## config.mk

```make
export PLATFORM = asap7
export DESIGN_NAME = timer_ctrl
export DESIGN_NICKNAME = d
export VERILOG_FILES = /design/src/rtl/timer_ctrl.sv
export SDC_FILE = /design/constraint.sdc
export NUM_CORES = 1
export LEC_CHECK = 0
export BUFFER_PORTS_ARGS = -buffer_cell BUFx4_ASAP7_75t_R
export CORE_MARGIN = 1
export CORE_UTILIZATION = 40
export CORNER = BC
export CTS_CLUSTER_DIAMETER = 10
export CTS_CLUSTER_SIZE = 8
export DETAILED_ROUTE_END_ITERATION = 12
export GPL_TIMING_DRIVEN = 0
export PLACE_DENSITY = 0.6
export SLEW_MARGIN = 20
export SYNTH_ARGS = -nofsm -noshare
export SYNTH_HDL_FRONTEND = slang
export SYNTH_SLANG_ARGS = --single-unit
```

## constraint.sdc

```tcl
# times in ps, capacitances in fF
create_clock -name clk -period 470 [get_ports clk]
set_input_delay 70.5 -clock clk [delete_from_list [all_inputs] [get_ports clk]]
set_output_delay 70.5 -clock clk [all_outputs]
set_load 1 [all_outputs]
```

## src/rtl/timer_ctrl.sv

```systemverilog
// -----------------------------------------------------------------------------
// timer_ctrl -- front-end control stage for the stopwatch counter chain.
//
// Synchronises and debounces the start/stop and clear push-buttons. It runs an
// IDLE/RUN/PAUSE state machine and divides clk into one-cycle count ticks,
// which are emitted only while running. It also issues a one-cycle clear pulse
// to the counter chain.
//
// Optional feature (macro TIMER_LAP_EN): adds a lap button that toggles a
// display-freeze "hold" flag while running.
//
// Parameters:
//   TICK_DIV  - clk cycles per count tick (>= 2)
//   DB_CYCLES - consecutive stable cycles to accept a button change (>= 2)
//
// Ports:
//   clk      in   system clock, rising edge
//   rst      in   synchronous active-high reset
//   btn_ss   in   raw start/stop button (asynchronous, active-high)
//   btn_clr  in   raw clear button (asynchronous, active-high)
//   btn_lap  in   raw lap button (TIMER_LAP_EN only)
//   hold     out  display hold flag (TIMER_LAP_EN only)
//   tick     out  one-cycle count-enable pulse to the seconds counter
//   clr      out  one-cycle clear pulse to the counter chain
//   running  out  high while state is RUN
//   state    out  00 IDLE, 01 RUN, 10 PAUSE
// -----------------------------------------------------------------------------
module timer_ctrl #(
    parameter int TICK_DIV  = 100000000,
    parameter int DB_CYCLES = 2000000
) (
    input  logic       clk,
    input  logic       rst,
    input  logic       btn_ss,
    input  logic       btn_clr,
`ifdef TIMER_LAP_EN
    input  logic       btn_lap,
    output logic       hold,
`endif
    output logic       tick,
    output logic       clr,
    output logic       running,
    output logic [1:0] state
);

    localparam int PW = $clog2(TICK_DIV);
    localparam int DW = $clog2(DB_CYCLES);
    localparam logic [PW-1:0] PRESC_MAX = PW'(TICK_DIV - 1);
    localparam logic [DW-1:0] DB_MAX    = DW'(DB_CYCLES - 1);

    localparam int B_SS  = 0;
    localparam int B_CLR = 1;
`ifdef TIMER_LAP_EN
    localparam int B_LAP = 2;
    localparam int NBTN  = 3;
`else
    localparam int NBTN  = 2;
`endif

    typedef enum logic [1:0] {
        S_IDLE  = 2'b00,
        S_RUN   = 2'b01,
        S_PAUSE = 2'b10
    } state_t;

    logic [NBTN-1:0] btn_raw;
    logic [NBTN-1:0] press;

`ifdef TIMER_LAP_EN
    assign btn_raw = {btn_lap, btn_clr, btn_ss};
`else
    assign btn_raw = {btn_clr, btn_ss};
`endif

    // -------------------------------------------------------------------------
    // Per-button input path: 2-flop synchroniser, debounce counter, and a
    // registered rising-edge detect. The edge detect works on a delayed copy
    // of the debounced level, so the press pulse lands DB_CYCLES+3 edges
    // after the raw rise.
    // -------------------------------------------------------------------------
    genvar gi;
    generate
        for (gi = 0; gi < NBTN; gi++) begin : g_btn
            logic          sync1_reg;
            logic          sync2_reg;
            logic          level_reg;
            logic          level_d1_reg;
            logic          level_d2_reg;
            logic          press_reg;
            logic [DW-1:0] cnt_reg;

            always_ff @(posedge clk) begin
                if (rst) begin
                    sync1_reg    <= 1'b0;
                    sync2_reg    <= 1'b0;
                    level_reg    <= 1'b0;
                    level_d1_reg <= 1'b0;
                    level_d2_reg <= 1'b0;
                    press_reg    <= 1'b0;
                    cnt_reg      <= '0;
                end else begin
                    sync1_reg <= btn_raw[gi];
                    sync2_reg <= sync1_reg;

                    // Any agreement between the synchronised input and the
                    // accepted level restarts the stability count.
                    if (sync2_reg == level_reg) begin
                        cnt_reg <= '0;
                    end else if (cnt_reg == DB_MAX) begin
                        level_reg <= sync2_reg;
                        cnt_reg   <= '0;
                    end else begin
                        cnt_reg <= cnt_reg + DW'(1);
                    end

                    level_d1_reg <= level_reg;
                    level_d2_reg <= level_d1_reg;
                    press_reg    <= level_d1_reg & ~level_d2_reg;
                end
            end

            assign press[gi] = press_reg;
        end
    endgenerate

    logic ss_press;
    logic clr_press;
    assign ss_press  = press[B_SS];
    assign clr_press = press[B_CLR];

`ifdef TIMER_LAP_EN
    logic lap_press;
    logic hold_reg;
    assign lap_press = press[B_LAP];
    assign hold      = hold_reg;
`endif

    // -------------------------------------------------------------------------
    // State machine, prescaler and registered outputs.
    // Tick and prescaler updates are decided from the pre-edge state. A
    // prescaler wrap on the same edge that leaves RUN therefore still
    // produces its tick.
    // -------------------------------------------------------------------------
    state_t        state_reg;
    logic [PW-1:0] presc_reg;
    logic          tick_reg;
    logic          clr_reg;
    logic          running_reg;

    always_ff @(posedge clk) begin
        if (rst) begin
            state_reg   <= S_IDLE;
            presc_reg   <= '0;
            tick_reg    <= 1'b0;
            clr_reg     <= 1'b0;
            running_reg <= 1'b0;
`ifdef TIMER_LAP_EN
            hold_reg    <= 1'b0;
`endif
        end else begin
            tick_reg <= (state_reg == S_RUN) && (presc_reg == PRESC_MAX);
            clr_reg  <= clr_press;

            case (state_reg)
                S_RUN:   presc_reg <= (presc_reg == PRESC_MAX) ? '0 : presc_reg + PW'(1);
                S_PAUSE: presc_reg <= presc_reg;   // keep the partial second
                default: presc_reg <= '0;
            endcase

            // Clear has priority; a simultaneous start/stop press is dropped.
            if (clr_press) begin
                state_reg   <= S_IDLE;
                running_reg <= 1'b0;
            end else if (ss_press) begin
                case (state_reg)
                    S_RUN: begin
                        state_reg   <= S_PAUSE;
                        running_reg <= 1'b0;
                    end
                    default: begin
                        state_reg   <= S_RUN;
                        running_reg <= 1'b1;
                    end
                endcase
            end

`ifdef TIMER_LAP_EN
            if (clr_press) begin
                hold_reg <= 1'b0;
            end else if (lap_press && state_reg == S_RUN) begin
                hold_reg <= ~hold_reg;
            end
`endif
        end
    end

    assign tick    = tick_reg;
    assign clr     = clr_reg;
    assign running = running_reg;
    assign state   = state_reg;

endmodule

```

======== Yosys cells after proc, flatten, opt, wreduce, memory -nomap -nowiden ========
Cells that the tools add are included.
storage, ports and cells
  register bits after elaboration ......... 86
  input port bits ......................... 4
  word-level logic and storage cells ...... 45
cells by class
  $add $sub $neg .......................... 3
  equality and inequality tests ........... 7
  muxes and demuxes ....................... 4
  bitwise logic cells ..................... 6
  reductions and logical operators ........ 6
operators by type and width
  operator                 count
  $pmux W27 S2             1
  $add A21 B1 Y21 const B  2
  $eq A21 B21 Y1 const B   2
  $add A27 B1 Y27 const B  1
  $eq A27 B27 Y1 const B   1
  $mux W27                 1
  $reduce_or A3 Y1         2
  $not A1 Y1               4
  $reduce_and A2 Y1        2
  $and A1 B1 Y1            2
  $eq A1 B1 Y1             2
  $eq A2 B1 Y1 const B     1
  $eq A2 B2 Y1 const B     1
  $mux W2                  1
  $reduce_or A2 Y1         1
  $logic_and A1 B1 Y1      1
  $mux W1                  1

======== Longest topological paths before layout ========
Gate-level depths: netlist of run 1.
  word-level depth ........................ 3
  gate-level depth with buffers ........... 8
  depth with buffers taken out ............ 5

======== Worst setup path before layout of run 1 ========
Ideal clock, no wire load.
  path type ............................... register -> register
  from .................................... register g_btn[0].cnt_reg[0]
  to ...................................... register g_btn[0].cnt_reg[17]
  library setup time ...................... 14.9 ps
  data arrival time ....................... 212.1 ps
  data required time ...................... 455.1 ps
  slack ................................... 243.0 ps
  cell stages (with the launch flop) ...... 8
  path buffers ............................ 2
  period minus slack after synthesis ...... 227.0 ps
  cells stage by stage .................... DFFHQNx1 -> OR4x1 -> BUFx3 -> OR3x1 -> BUFx2 -> OR4x1 -> XOR2x2 -> AND2x4
between the ends
  longest elaborated chain between the ends .. 2
  elaborated cells on any way between the ends .. 3
ends and longest elaborated chain
  item                                                                     RTL line  source
  start: declaration                                                       90        logic [DW-1:0] cnt_reg;
  start signal: assignment                                                 113       cnt_reg <= cnt_reg + DW'(1);
  parallel branches: the longest is 2 deep, another holds $add A21 B1 Y21  n/a
Several ways; the timed one is not identified.
A chain may end at the register's enable or synchronous reset.

======== Worst setup path in the final report of run 1 ========
  from .................................... register presc_reg[0]
  to ...................................... register presc_reg[22]
between the ends
  longest elaborated chain between the ends .. 3
  elaborated cells on any way between the ends .. 4
ends and longest elaborated chain
  item                                                      RTL line  source
  start: declaration                                        145       logic [PW-1:0] presc_reg;
  start signal: assignment                                  165       S_RUN: presc_reg <= (presc_reg == PRESC_MAX) ? '0 : presc_reg + PW'(1);
  start signal: assignment                                  166       S_PAUSE: presc_reg <= presc_reg;
  $add A27 B1 Y27 / $eq A27 B27 Y1 (equally long branches)  165
  $mux W27 (*)                                              165
  $pmux W27 S2 (*)                                          164       case (state_reg)
Mark *: on every way between the ends. The rest lies on a longest branch, timed or not.

==> results of run 1 <==
==> layer usage <==
layer  GRT usage [%]  wire, um  up-vias
M5             1.761        16        0
M3             12.52       465      117
M6                 0         0        0
M4             2.379        51       15
M1                 -         -     1518
M2             13.76       405     1988
M7                 0         0        -
==> power by group <==
part	switching, mW	internal [mW]
clock	0.101	0.0960
sequential	0.000646	0.271
combinational	0.00413	0.00333
total	0.106	0.371
==> placed cells by master, fill, tap and decap left out, drive strengths merged <==
cell and instances:
AND3 46, XOR2 13, AND4 6, OR4 26, OA31 1, INV 34
BUF 38, AO31 1, XNOR2 7, DFFHQN 85, NAND2 28, AO32 1
NOR3 5, OA211 7, OR2 12, AO21 13, OAI22 4, OR5 8
OA21 6, OR3 40, OA22 1, NOR2 13, AOI221 1, AOI211 3
AND5 3, OA33 1, OAI21 15, AOI21 2, AND2 23
==> synthesized netlist by cell type, drive strengths merged, types with 8 or more instances <==
cell type / n
OR4: 26
XOR2: 13
INV: 30
AO21: 13
DFFHQN: 85
NOR2: 13
AND3: 46
BUF: 18
OAI21: 15
OR5: 8
AND2: 23
NAND2: 28
OR2: 12
OR3: 40
==> area by class of cell <==
cell class / instances / area, um^2
sequential: 85 / 24.79
buffer: 18 / 1.575
clock buffer: 12 / 1.662
clock inverter: 4 / 0.3208
fill: 690 / 78.69
timing repair buffer: 8 / 0.8165
tap: 88 / 2.566
inverter: 30 / 1.312
multi-input combinational: 286 / 30.05
==> through the flow <==
step                      std cells  setup WS (ps)  hold WS, ps  util [%]  power [mW]
after global placement          515          230.7        32.93     43.10      0.2905
after floorplan                 419          243.0        32.83         -      0.2884
after global routing            531          226.6        33.06     44.50      0.4862
final                           531          233.3        33.25     44.50      0.4763
after CTS                       531          233.8        33.35     44.50      0.4787
after detailed placement        515          228.0        33.22     43.10      0.2905
==> final timing paths <==
path,start,end,slack [ps]
max,presc_reg[0],presc_reg[22],233
min,g_btn[0].sync1_reg,g_btn[0].sync2_reg,33
max reg2reg,presc_reg[0],presc_reg[22],233
min reg2reg,g_btn[0].sync1_reg,g_btn[0].sync2_reg,33
==> cell families (layout without fill, tap and decap cells) <==
logic type             count (synthesis)  in the layout
AND/OR/NAND/NOR                      210            210
buffers and inverters                 48             72
AO/OA/AOI/OAI                         56             56
flip-flops                            85             85
XOR/XNOR                              20             20
==> results.env, run 1 <==
CPMAXSTAGEDELAYCELL='DFFHQNx1'
TIMING.FINAL.MAX_SLEW_VIOLATIONS=0
POSTSYNTH.ASYNCRESETSHARE_PCT=0
SYNTH.TOP_CELL.AREA_SHARE_PCT=42.94
IR_DROP_mV=1.581
DIEHEIGHT_UM=14.01
CTS_REPAIR_RESIZE_COUNT=0
CP.ARRIVAL_PS=279
NUMBER_OF_BUFFERS_CREATED_BY_CTS=9
VIAS=3638
FINAL_SETUP_FAILS=0
LARGEST_REGISTER_FF_COUNT=42
CLOCK_SINK_COUNT=85
YS_SEQ_ELEMENTS=85
LEADING_POST_SYNTHESIS_CELLS_BY_CELL_AREA='DFFHQNx1, OR3x1, AND3x1'
STATUS='completed'
FINAL.PERIOD_UTILIZATION_PCT=50.37
FINAL-HOLD-VIOLATION-COUNT=0
YS_WARN_COUNT=1
GLOBALROUTE.TOTALOVERFLOW=0
FIRSTDRTPASSITERS=3
WORST_PATH_LARGEST_CELL_DELAY_PS=51
DESIGN.FINAL.NETS=442
STARTPOINT_TYPE='flip-flop'
CRITICAL_PATH.MAX_FANOUT=10
CLK-INSERTION-DELAY-LATE_PS=50
ANTENNA_CELLS=0
PATH_COMMON_CELL='BUFx3'
ROWS=44
PLACEMENT.CELL_AREA_UM2=61.10
TIMING.MAX_SLEW.REL_SLACK_PCT=75.24
SYN_AREA_UM2=57.72
FIN_SKEW_PS=3.653
SYNTH.YOSYS.SEQ_AREA_SHARE_PCT=42.94
BOUNDARYPINS=9
QUANTITY_OF_I_O_BUFFERS_INSERTED_ON_PORTS=8
SYNTHESIZED_AREA_FRACTION_OCCUPIED_BY_AO_OA_AOI_AND_OAI_CELLS_PCT=11.64
DIE-WIDTH_UM=14.01
MAX_FREQ_MHz=4224
POWER.STATIC_LEAKAGE_nW=39.17
DIE_AREA_UM2=196.3
YOSYSTOPAREACELL='DFFHQNx1'
FRACTION_OF_LAYOUT_INSTANCES_USING_A_DRIVE_STRENGTH_ABOVE_1_PCT=29.57
DRT-INITIAL-DRC-COUNT=113
GRT_FIRST_PASS_WIRELENGTH_UM=1578
GRT_MAX_DEGREE=15
SYNTHESIZED_AREA_FRACTION_OCCUPIED_BY_AND_OR_NAND_NOR_CELLS_PCT=34.86
WS_PATH_TYPE='flip-flop to flip-flop'
SYNTH_COMB_AREA_LEADER='simple AND/OR/NAND/NOR gates'
POSTROUTEANTENNANETS=0
ROUTE.DETAILED.WL_PER_INST_UM=1.768
FIRST_GLOBAL_VIAS=3424
MIN_PATH_TYPE='flip-flop to flip-flop'
YOSYS_MOST_USED_DFF='DFFHQNx1'
HOLD-PATH-CELL-COUNT=1
PLACE.DETAILED.HPWL_UM=657.8
WORST_PIN_SLEW_PS=79.24
POWER_DENS_CELLS_nW_PER_UM2=7549
CRITICAL_PATH.TOP_DELAY_FAMILY='simple AND/OR/NAND/NOR gates'
REG2REG_PATH_DEPTH=8
SETUP_TOTAL_NEGATIVE_SLACK_PS=0
MAX-CLOCK-PATH-BUFFERS=2
CTS.REPAIR_TIMING.SETUP_BUFFER_COUNT=0
PLACEABLECOREAREA_UM2=141.8
MAX_CAP_VIOLATIONS=0
SYNTHXORXNORAREAFRAC_PCT=5.557
CP-END-KIND='flip-flop'
ROUTED_WL_UM=939
FINAL_GP_CONGESTION=0.5170
REMAINING_DRC_ERRORS=0
CRIT_BUF_INV=3
CRITICAL_PATH_DEPTH=8
HOLD_BUFFERS=0
WORST_EP_REQUIRED_TIME_PS=513
AVGSYNTHCELLAREA_UM2=0.1378
POST_SYNTH_INST_COUNT=419
SYNTH.NET_COUNT=423
FINALWORSTPATHREQUIREDPERIOD_PS=236.7
FINISH.INSTANCE_AREA_UM2=63.09
CTS-HTREE-LEVELS=3
GLOBAL_ROUTE_USAGE_OVER_ALL_LAYERS_PCT=6.253
CTS_ROOT_BUF='BUFx4'
AREAGROWTHSYNTHTOFINISH_PCT=9.296
NETLIST-CELL-TYPE-COUNT=35
INITIAL_CELL_DENSITY_OF_THE_CORE_PCT=40.71
TRITONCTS='done'
GRT_SETUP_UNREPAIRED='no'
WORST_PATH_CELL_CHAIN='OR4x1 > BUFx3 > OR3x1 > BUFx3 > BUFx4f > NOR2x1 > AND5x1 > OA21x2'
CLK_PIN_SLEW_WORST_PATHS_PS=21
ROUTED_VIA_DENSITY=6.851
ADDER_CELL_AREA_SHARE_OF_THE_YOSYS_NETLIST_PCT=0
Power figures use the tool's default switching activity.
==> run 2: changes to the inputs <==
--- a/config.mk
+++ b/config.mk
@@ -13,7 +13,7 @@
 export CTS_CLUSTER_SIZE = 8
 export DETAILED_ROUTE_END_ITERATION = 12
 export GPL_TIMING_DRIVEN = 0
-export PLACE_DENSITY = 0.6
+export PLACE_DENSITY = 0.62
 export SLEW_MARGIN = 20
 export SYNTH_ARGS = -nofsm -noshare
 export SYNTH_HDL_FRONTEND = slang
==> constraint.sdc (replaced) <==
# times in ps, capacitances in fF
create_clock -name clk -period 210 [get_ports clk]
set_input_delay 31.5 -clock clk [delete_from_list [all_inputs] [get_ports clk]]
set_output_delay 31.5 -clock clk [all_outputs]
set_load 1 [all_outputs]
==> run 2 against run 1 <==
Effect of this change:
- worst setup slack got worse by 230 ps
- maximum frequency rose by 12%
- clock-buffer cell count shrank 1
- critical path depth decreased by 3
- the flow now finishes with violations (setup timing)
- combinational power grew 150%
- largest power group unchanged
==> results.env, run 2 (synthesized netlist as in run 1, its figures left out) <==
STATUS='complete, but fails checks'
RRSETUPSLACK_PS=-0.9
FIRSTDRTPASSITERS=4
CLOCK_SINK_COUNT=85
WS_PATH_TYPE='flip-flop to flip-flop'
GRT_MAX_DEGREE=17
SETUP_SLACK_PS=-0.9057
LARGEST_REGISTER_FF_COUNT=42
PLACE.DETAILED.HPWL_UM=668.8
CPMAXSTAGEDELAYCELL='DFFHQNx1'
WORST_PIN_SLEW_PS=76.57
POWER.STATIC_LEAKAGE_nW=46.55
MAX-CLOCK-PATH-BUFFERS=2
PLACED_CELLS_INCL_TAPS=515
FINAL_SETUP_FAILS=1
CRITICAL_PATH.MAX_FANOUT=7
TIMING.FINAL.MAX_SLEW_VIOLATIONS=0
STARTPOINT_TYPE='flip-flop'
REMAINING_DRC_ERRORS=0
WORST_PATH_LARGEST_CELL_DELAY_PS=46
HOLD-PATH-CELL-COUNT=3
ANTENNA_CELLS=0
DRT-INITIAL-DRC-COUNT=38
CTS_ROOT_BUF='BUFx4'
GLOBAL_ROUTE_USAGE_OVER_ALL_LAYERS_PCT=6.500
VIOLATIONS='setup timing'
WL_M2_UM=426
TRITONCTS='done'
VIAS=3890
AREAGROWTHSYNTHTOFINISH_PCT=17.05
FINAL.PERIOD_UTILIZATION_PCT=100.4
MAX_FREQ_MHz=4741
IR_DROP_mV=5.431
WORST_PATH_CELL_CHAIN='OR5x1 > OR3x2 > OR4x1 > XOR2x2 > AND2x4'
DESIGN.FINAL.NETS=480
HOLD_START='btn_clr'
INITIAL_CELL_DENSITY_OF_THE_CORE_PCT=40.71
MOSTFREQUENTLAYOUTCELLS='DFFHQNx1, BUFx3, OR3x1'
FINALWORSTPATHREQUIREDPERIOD_PS=210.9
DETAILROUTE.WIRELENGTH.M3_UM=495
ROWS=44
CP-END-KIND='flip-flop'
ROUTED_VIA_DENSITY=6.837
REG2REG_PATH_DEPTH=5
STARTPOINT_OF_THE_WORST_REGISTER_TO_REGISTER_PATH='g_btn[1].cnt_reg[2]'
FIN_SKEW_PS=3.590
FIN_HOLD_WS_PS=8.528
RR_ENDPOINT='g_btn[1].cnt_reg[17]'
POSTROUTEANTENNANETS=0
QUANTITY_OF_I_O_BUFFERS_INSERTED_ON_PORTS=8
CLK-INSERTION-DELAY-LATE_PS=50
BOUNDARYPINS=9
TIMING.MAX_SLEW.REL_SLACK_PCT=76.07
PLACEABLECOREAREA_UM2=141.8
MOSTFREQUENTLAYOUTCELL='DFFHQNx1'
CP.ARRIVAL_PS=253
CLK_PIN_SLEW_WORST_PATHS_PS=23
POWER.TOTAL_mW=1.096
WHS_ENDPOINT='g_btn[1].sync1_reg'
FINAL_GP_CONGESTION=0.5030
PLACE_WORST_SETUP_SLACK_PS=-22.16
NUMBER_OF_BUFFERS_CREATED_BY_CTS=9
DIEHEIGHT_UM=14.01
MAX_CAP_VIOLATIONS=0
WORST_EP_REQUIRED_TIME_PS=253
FINAL-INSTANCE-COUNT-EXCL-FILL=569
FIRST_GLOBAL_VIAS=3612
CTS-HTREE-LEVELS=3
DIE-WIDTH_UM=14.01
M4ROUTEDLENGTH_UM=55
GLOBALROUTE.TOTALOVERFLOW=0
CRITICAL_PATH_ORIGIN='g_btn[1].cnt_reg[2]'
FINAL-HOLD-VIOLATION-COUNT=0
PLACEMENT.CELL_AREA_UM2=61.22
ROUTE.DETAILED.WL_PER_INST_UM=1.754
ROUTED_WL_UM=998
FRACTION_OF_LAYOUT_INSTANCES_USING_A_DRIVE_STRENGTH_ABOVE_1_PCT=37.01
DIE_AREA_UM2=196.3
POWER_DENS_CELLS_nW_PER_UM2=16220
FINISH.INSTANCE_AREA_UM2=67.56
GRT_FIRST_PASS_WIRELENGTH_UM=1649
MIN_PATH_TYPE='input pin to flip-flop'
GRT_SETUP_UNREPAIRED='yes'
## run 2: changes by cell type in the layout (fill, tap and decap cells not counted), sizes merged
cell,previous run,this run
CKINVDC,0,2
INV,34,33
BUF,38,75
## run 2: repair_timing
| action | CTS | global route |
|---|---|---|
| endpoints found under the setup margin | 43 | 25 |
| setup buffers | 30 | 9 |
| hold buffers | 2 | 0 |
| endpoints found under the hold margin | 2 | 0 |
| gates resized for setup | 9 | 4 |
| pin swaps | 12 | 13 |
## run 2: stage by stage
stage | util, % | TNS [ps]
5_1_grt | 47.66 | -4.601
2_1_floorplan | - | -143.9
6_report | 47.66 | -0.9057
3_5_place_dp | 43.18 | -591.9
3_3_place_gp | 43.18 | -525.0
4_1_cts | 47.11 | -2.480
## run 2: metal layers
metal	track usage, %	part of all wire (%)
M2	14.90	43
M3	12.66	50
M4	1.931	5.5
M5	2.186	2.0
M6	0	0
M7	0	0
## run 2: worst max path at each step
stage	endpoint	slack, ps	cells after the start
finish	g_btn[1].cnt_reg[17]	-0.9	5
detailed placement	g_btn[1].cnt_reg[15]	-22	6
global placement	g_btn[0].cnt_reg[17]	-21	7
global route	presc_reg[15]	-2	5
CTS	g_btn[1].cnt_reg[17]	-2	6
floorplan	g_btn[0].cnt_reg[17]	-13	7
## run 2: layout make-up
cell class | instances | area [um^2]
Clock buffer | 11 | 1.589
Sequential cell | 85 | 24.86
Fill cell | 674 | 74.21
Clock inverter | 5 | 0.9914
Multi-Input combinational cell | 286 | 30.24
Tap cell | 88 | 2.566
Inverter | 30 | 1.312
Buffer | 15 | 1.633
Timing Repair Buffer | 49 | 4.374
## run 2: worst max-delay path: cells and delay by family, from the launching register on
family        cells  cell delay [ps]
xor+xnor          1               29
flops             1               46
simple gates      4              126
## run 2: power breakdown
group	switching, mW	leakage (nW)	internal (mW)
sequential	0.000955	14.2	0.607
combinational	0.0101	30.5	0.00861
clock	0.249	1.83	0.221
==> run 3: changes to the inputs <==
--- a/config.mk
+++ b/config.mk
@@ -14,6 +14,7 @@
 export DETAILED_ROUTE_END_ITERATION = 12
 export GPL_TIMING_DRIVEN = 0
 export PLACE_DENSITY = 0.62
+export REMOVE_ABC_BUFFERS = 1
 export SLEW_MARGIN = 20
 export SYNTH_ARGS = -nofsm -noshare
 export SYNTH_HDL_FRONTEND = slang
==> run 3 against run 2 <==
Effect of this change:
- the run now ends clean
- design area shrank 1.7%
- cell count fell by 0.70%
- maximum frequency grew 1.4%
- die area unchanged
- sequential share of layout area increased by 0.73 points
- combinational power grew 2%
- flip-flop and latch count is the same
- first-iteration DRC count fell by 45%
- non-clock buffer count shrank 4
- sequential power is essentially flat
- largest cell class unchanged
==> results.env, run 3 (synthesized netlist as in run 1, its figures left out) <==
VIAS=3881
PLACE.DETAILED.HPWL_UM=602.6
WORST_PATH_CELL_CHAIN='OR4x1 > OR3x1 > OR4x1 > OA211x2 > AO21x1'
CRIT_BUF_INV=0
GRT.M3_USAGE_PCT=12.11
QUANTITY_OF_I_O_BUFFERS_INSERTED_ON_PORTS=8
ROUTE.DETAILED.WL_PER_INST_UM=1.680
MIN_PATH_TYPE='input pin to flip-flop'
FINALWORSTPATHREQUIREDPERIOD_PS=208.0
RR_ENDPOINT='presc_reg[23]'
P_SWITCHING_mW=0.2472
DESIGN.FINAL.NETS=476
STATUS='completed'
WS_PATH_TYPE='flip-flop to flip-flop'
POWER.STATIC_LEAKAGE_nW=45.56
TRITONCTS='done'
CTS-HTREE-LEVELS=3
FINAL_SETUP_FAILS=0
CRITICAL_PATH.TOP_DELAY_FAMILY='simple AND/OR/NAND/NOR gates'
PLACE_WORST_SETUP_SLACK_PS=-48.17
WORST_PATH_LARGEST_CELL_DELAY_PS=58
GRT_FIRST_PASS_WIRELENGTH_UM=1558
CELL_INTERNAL_PWR_mW=0.7817
PATH_COMMON_CELL='OR4x1'
HOLD-PATH-CELL-COUNT=2
CPMAXSTAGEDELAYCELL='DFFHQNx1'
CP-END-KIND='flip-flop'
CLK_PIN_SLEW_WORST_PATHS_PS=20
SETUP_SLACK_PS=2.012
CLOCK_SINK_COUNT=85
GLOBAL_ROUTE.USAGE.M4_PCT=2.318
DIE-WIDTH_UM=14.01
ANTENNA_CELLS=0
FINAL_CORE_UTIL_PCT=46.83
IR_DROP_mV=4.248
MOSTFREQUENTLAYOUTCELLS='DFFHQNx1, BUFx3, OR3x1'
FRACTION_OF_LAYOUT_INSTANCES_USING_A_DRIVE_STRENGTH_ABOVE_1_PCT=38.16
FINAL_GP_CONGESTION=0.5130
TIMING.FINAL.MAX_SLEW_VIOLATIONS=0
POWER.SHARE.SEQUENTIAL_PCT=59.1
MAX_FREQ_MHz=4808
ROUTED_VIA_DENSITY=6.869
POWER.TOTAL_mW=1.029
FIRSTDRTPASSITERS=3
POSTROUTEANTENNANETS=0
STARTPOINT_OF_THE_WORST_REGISTER_TO_REGISTER_PATH='presc_reg[17]'
INITIAL_CELL_DENSITY_OF_THE_CORE_PCT=40.71
FINAL.PERIOD_UTILIZATION_PCT=99.04
REG2REG_PATH_DEPTH=5
STARTPOINT_TYPE='flip-flop'
ROUTED_WL_UM=949
AREAGROWTHSYNTHTOFINISH_PCT=15.03
DIE_AREA_UM2=196.3
CTS_ROOT_BUF='BUFx4'
TOP_USAGE_LAYER='M2'
SWITCHING_SHARE_PCT=24.02
COMBINATIONALPOWERSHARE_PCT=1.9
GRT_SETUP_UNREPAIRED='yes'
SETUP_TOTAL_NEGATIVE_SLACK_PS=0
DETAILROUTE.WIRELENGTH.M3_UM=478
MAX-CLOCK-PATH-BUFFERS=2
CP.ARRIVAL_PS=256
RRSETUPSLACK_PS=2
MAX_CAP_VIOLATIONS=0
LARGEST_REGISTER_FF_COUNT=42
M4ROUTEDLENGTH_UM=55
WHS_ENDPOINT='presc_reg[8]'
REMAINING_DRC_ERRORS=0
TIMING.MAX_SLEW.REL_SLACK_PCT=73.03
PLACEABLECOREAREA_UM2=141.8
WORST_PIN_SLEW_PS=86.29
WORST_EP_REQUIRED_TIME_PS=258
BOUNDARYPINS=9
FIN_SKEW_PS=3.479
GLOBAL_ROUTE_USAGE_OVER_ALL_LAYERS_PCT=6.042
CLOCK_POWER_SHARE_PCT=39.1
DIEHEIGHT_UM=14.01
FIRST_GLOBAL_VIAS=3602
HOLD_START='rst'
GLOBALROUTE.TOTALOVERFLOW=0
FINAL-HOLD-VIOLATION-COUNT=0
CLK-INSERTION-DELAY-LATE_PS=49
CRITICAL_PATH.MAX_FANOUT=7
FIN_HOLD_WS_PS=3.236
NUMBER_OF_BUFFERS_CREATED_BY_CTS=9
GRT_MAX_DEGREE=19
MOSTFREQUENTLAYOUTCELL='DFFHQNx1'
ROWS=44
M2_USAGE_PCT=13.57
POWER_DENS_CELLS_nW_PER_UM2=15500
WL_M2_UM=402
DRT-INITIAL-DRC-COUNT=21
-- run 3: cell count changes in the layout (fill, tap and decap cells not counted), sizes merged --
cell,change
BUF,-4
CKINVDC,-2
INV,+2
-- run 3: power groups by stage --
stage / sequential [mW] / clock, mW / combinational (mW)
after global placement: 0.633 / 0 / 0.0144
after floorplan: 0.633 / 0 / 0.00890
after CTS: 0.608 / 0.408 / 0.0192
after detailed placement: 0.633 / 0 / 0.0145
after global routing: 0.608 / 0.425 / 0.0201
final: 0.608 / 0.402 / 0.0191
-- run 3: timing repair --
action | 4_1_cts | 5_1_grt
setup buffers | 33 | 17
setup endpoints to repair | 56 | 15
gates resized for setup | 13 | 5
hold buffers | 2 | 0
pin swaps | 10 | 8
endpoints found under the hold margin | 2 | 0
-- run 3: worst max path at each step --
stage | end | cells after the start | from
after floorplan | presc_reg[26] | 5 | presc_reg[0]
after global placement | presc_reg[26] | 5 | presc_reg[0]
after detailed placement | presc_reg[26] | 5 | presc_reg[0]
after CTS | g_btn[0].cnt_reg[17] | 5 | g_btn[0].cnt_reg[4]
after global routing | g_btn[0].cnt_reg[17] | 5 | g_btn[0].cnt_reg[4]
final | presc_reg[23] | 5 | presc_reg[17]
-- run 3: through the flow --
stage | cells | cell area [um^2]
floorplan | 401 | 56.15
global placement | 497 | 59.53
detailed placement | 497 | 59.53
CTS | 548 | 64.76
global route | 565 | 66.40
finish | 565 | 66.40
-- run 3: final cells by class --
type	instances	area (um^2)
clock buffers	11	1.268
fillers	692	75.38
multi-input cells	286	30.24
repair buffers	60	5.570
inverters	30	1.327
clock inverters	5	0.5103
flip-flops and latches	85	24.92
well taps	88	2.566
-- run 3: per-layer routing --
layer  share of wire [%]  vias up
M1                     -     1586
M2                    42     2134
M3                    50      144
M4                   5.8       17
M5                   1.4        0
M6                     0        0
M7                     0        -
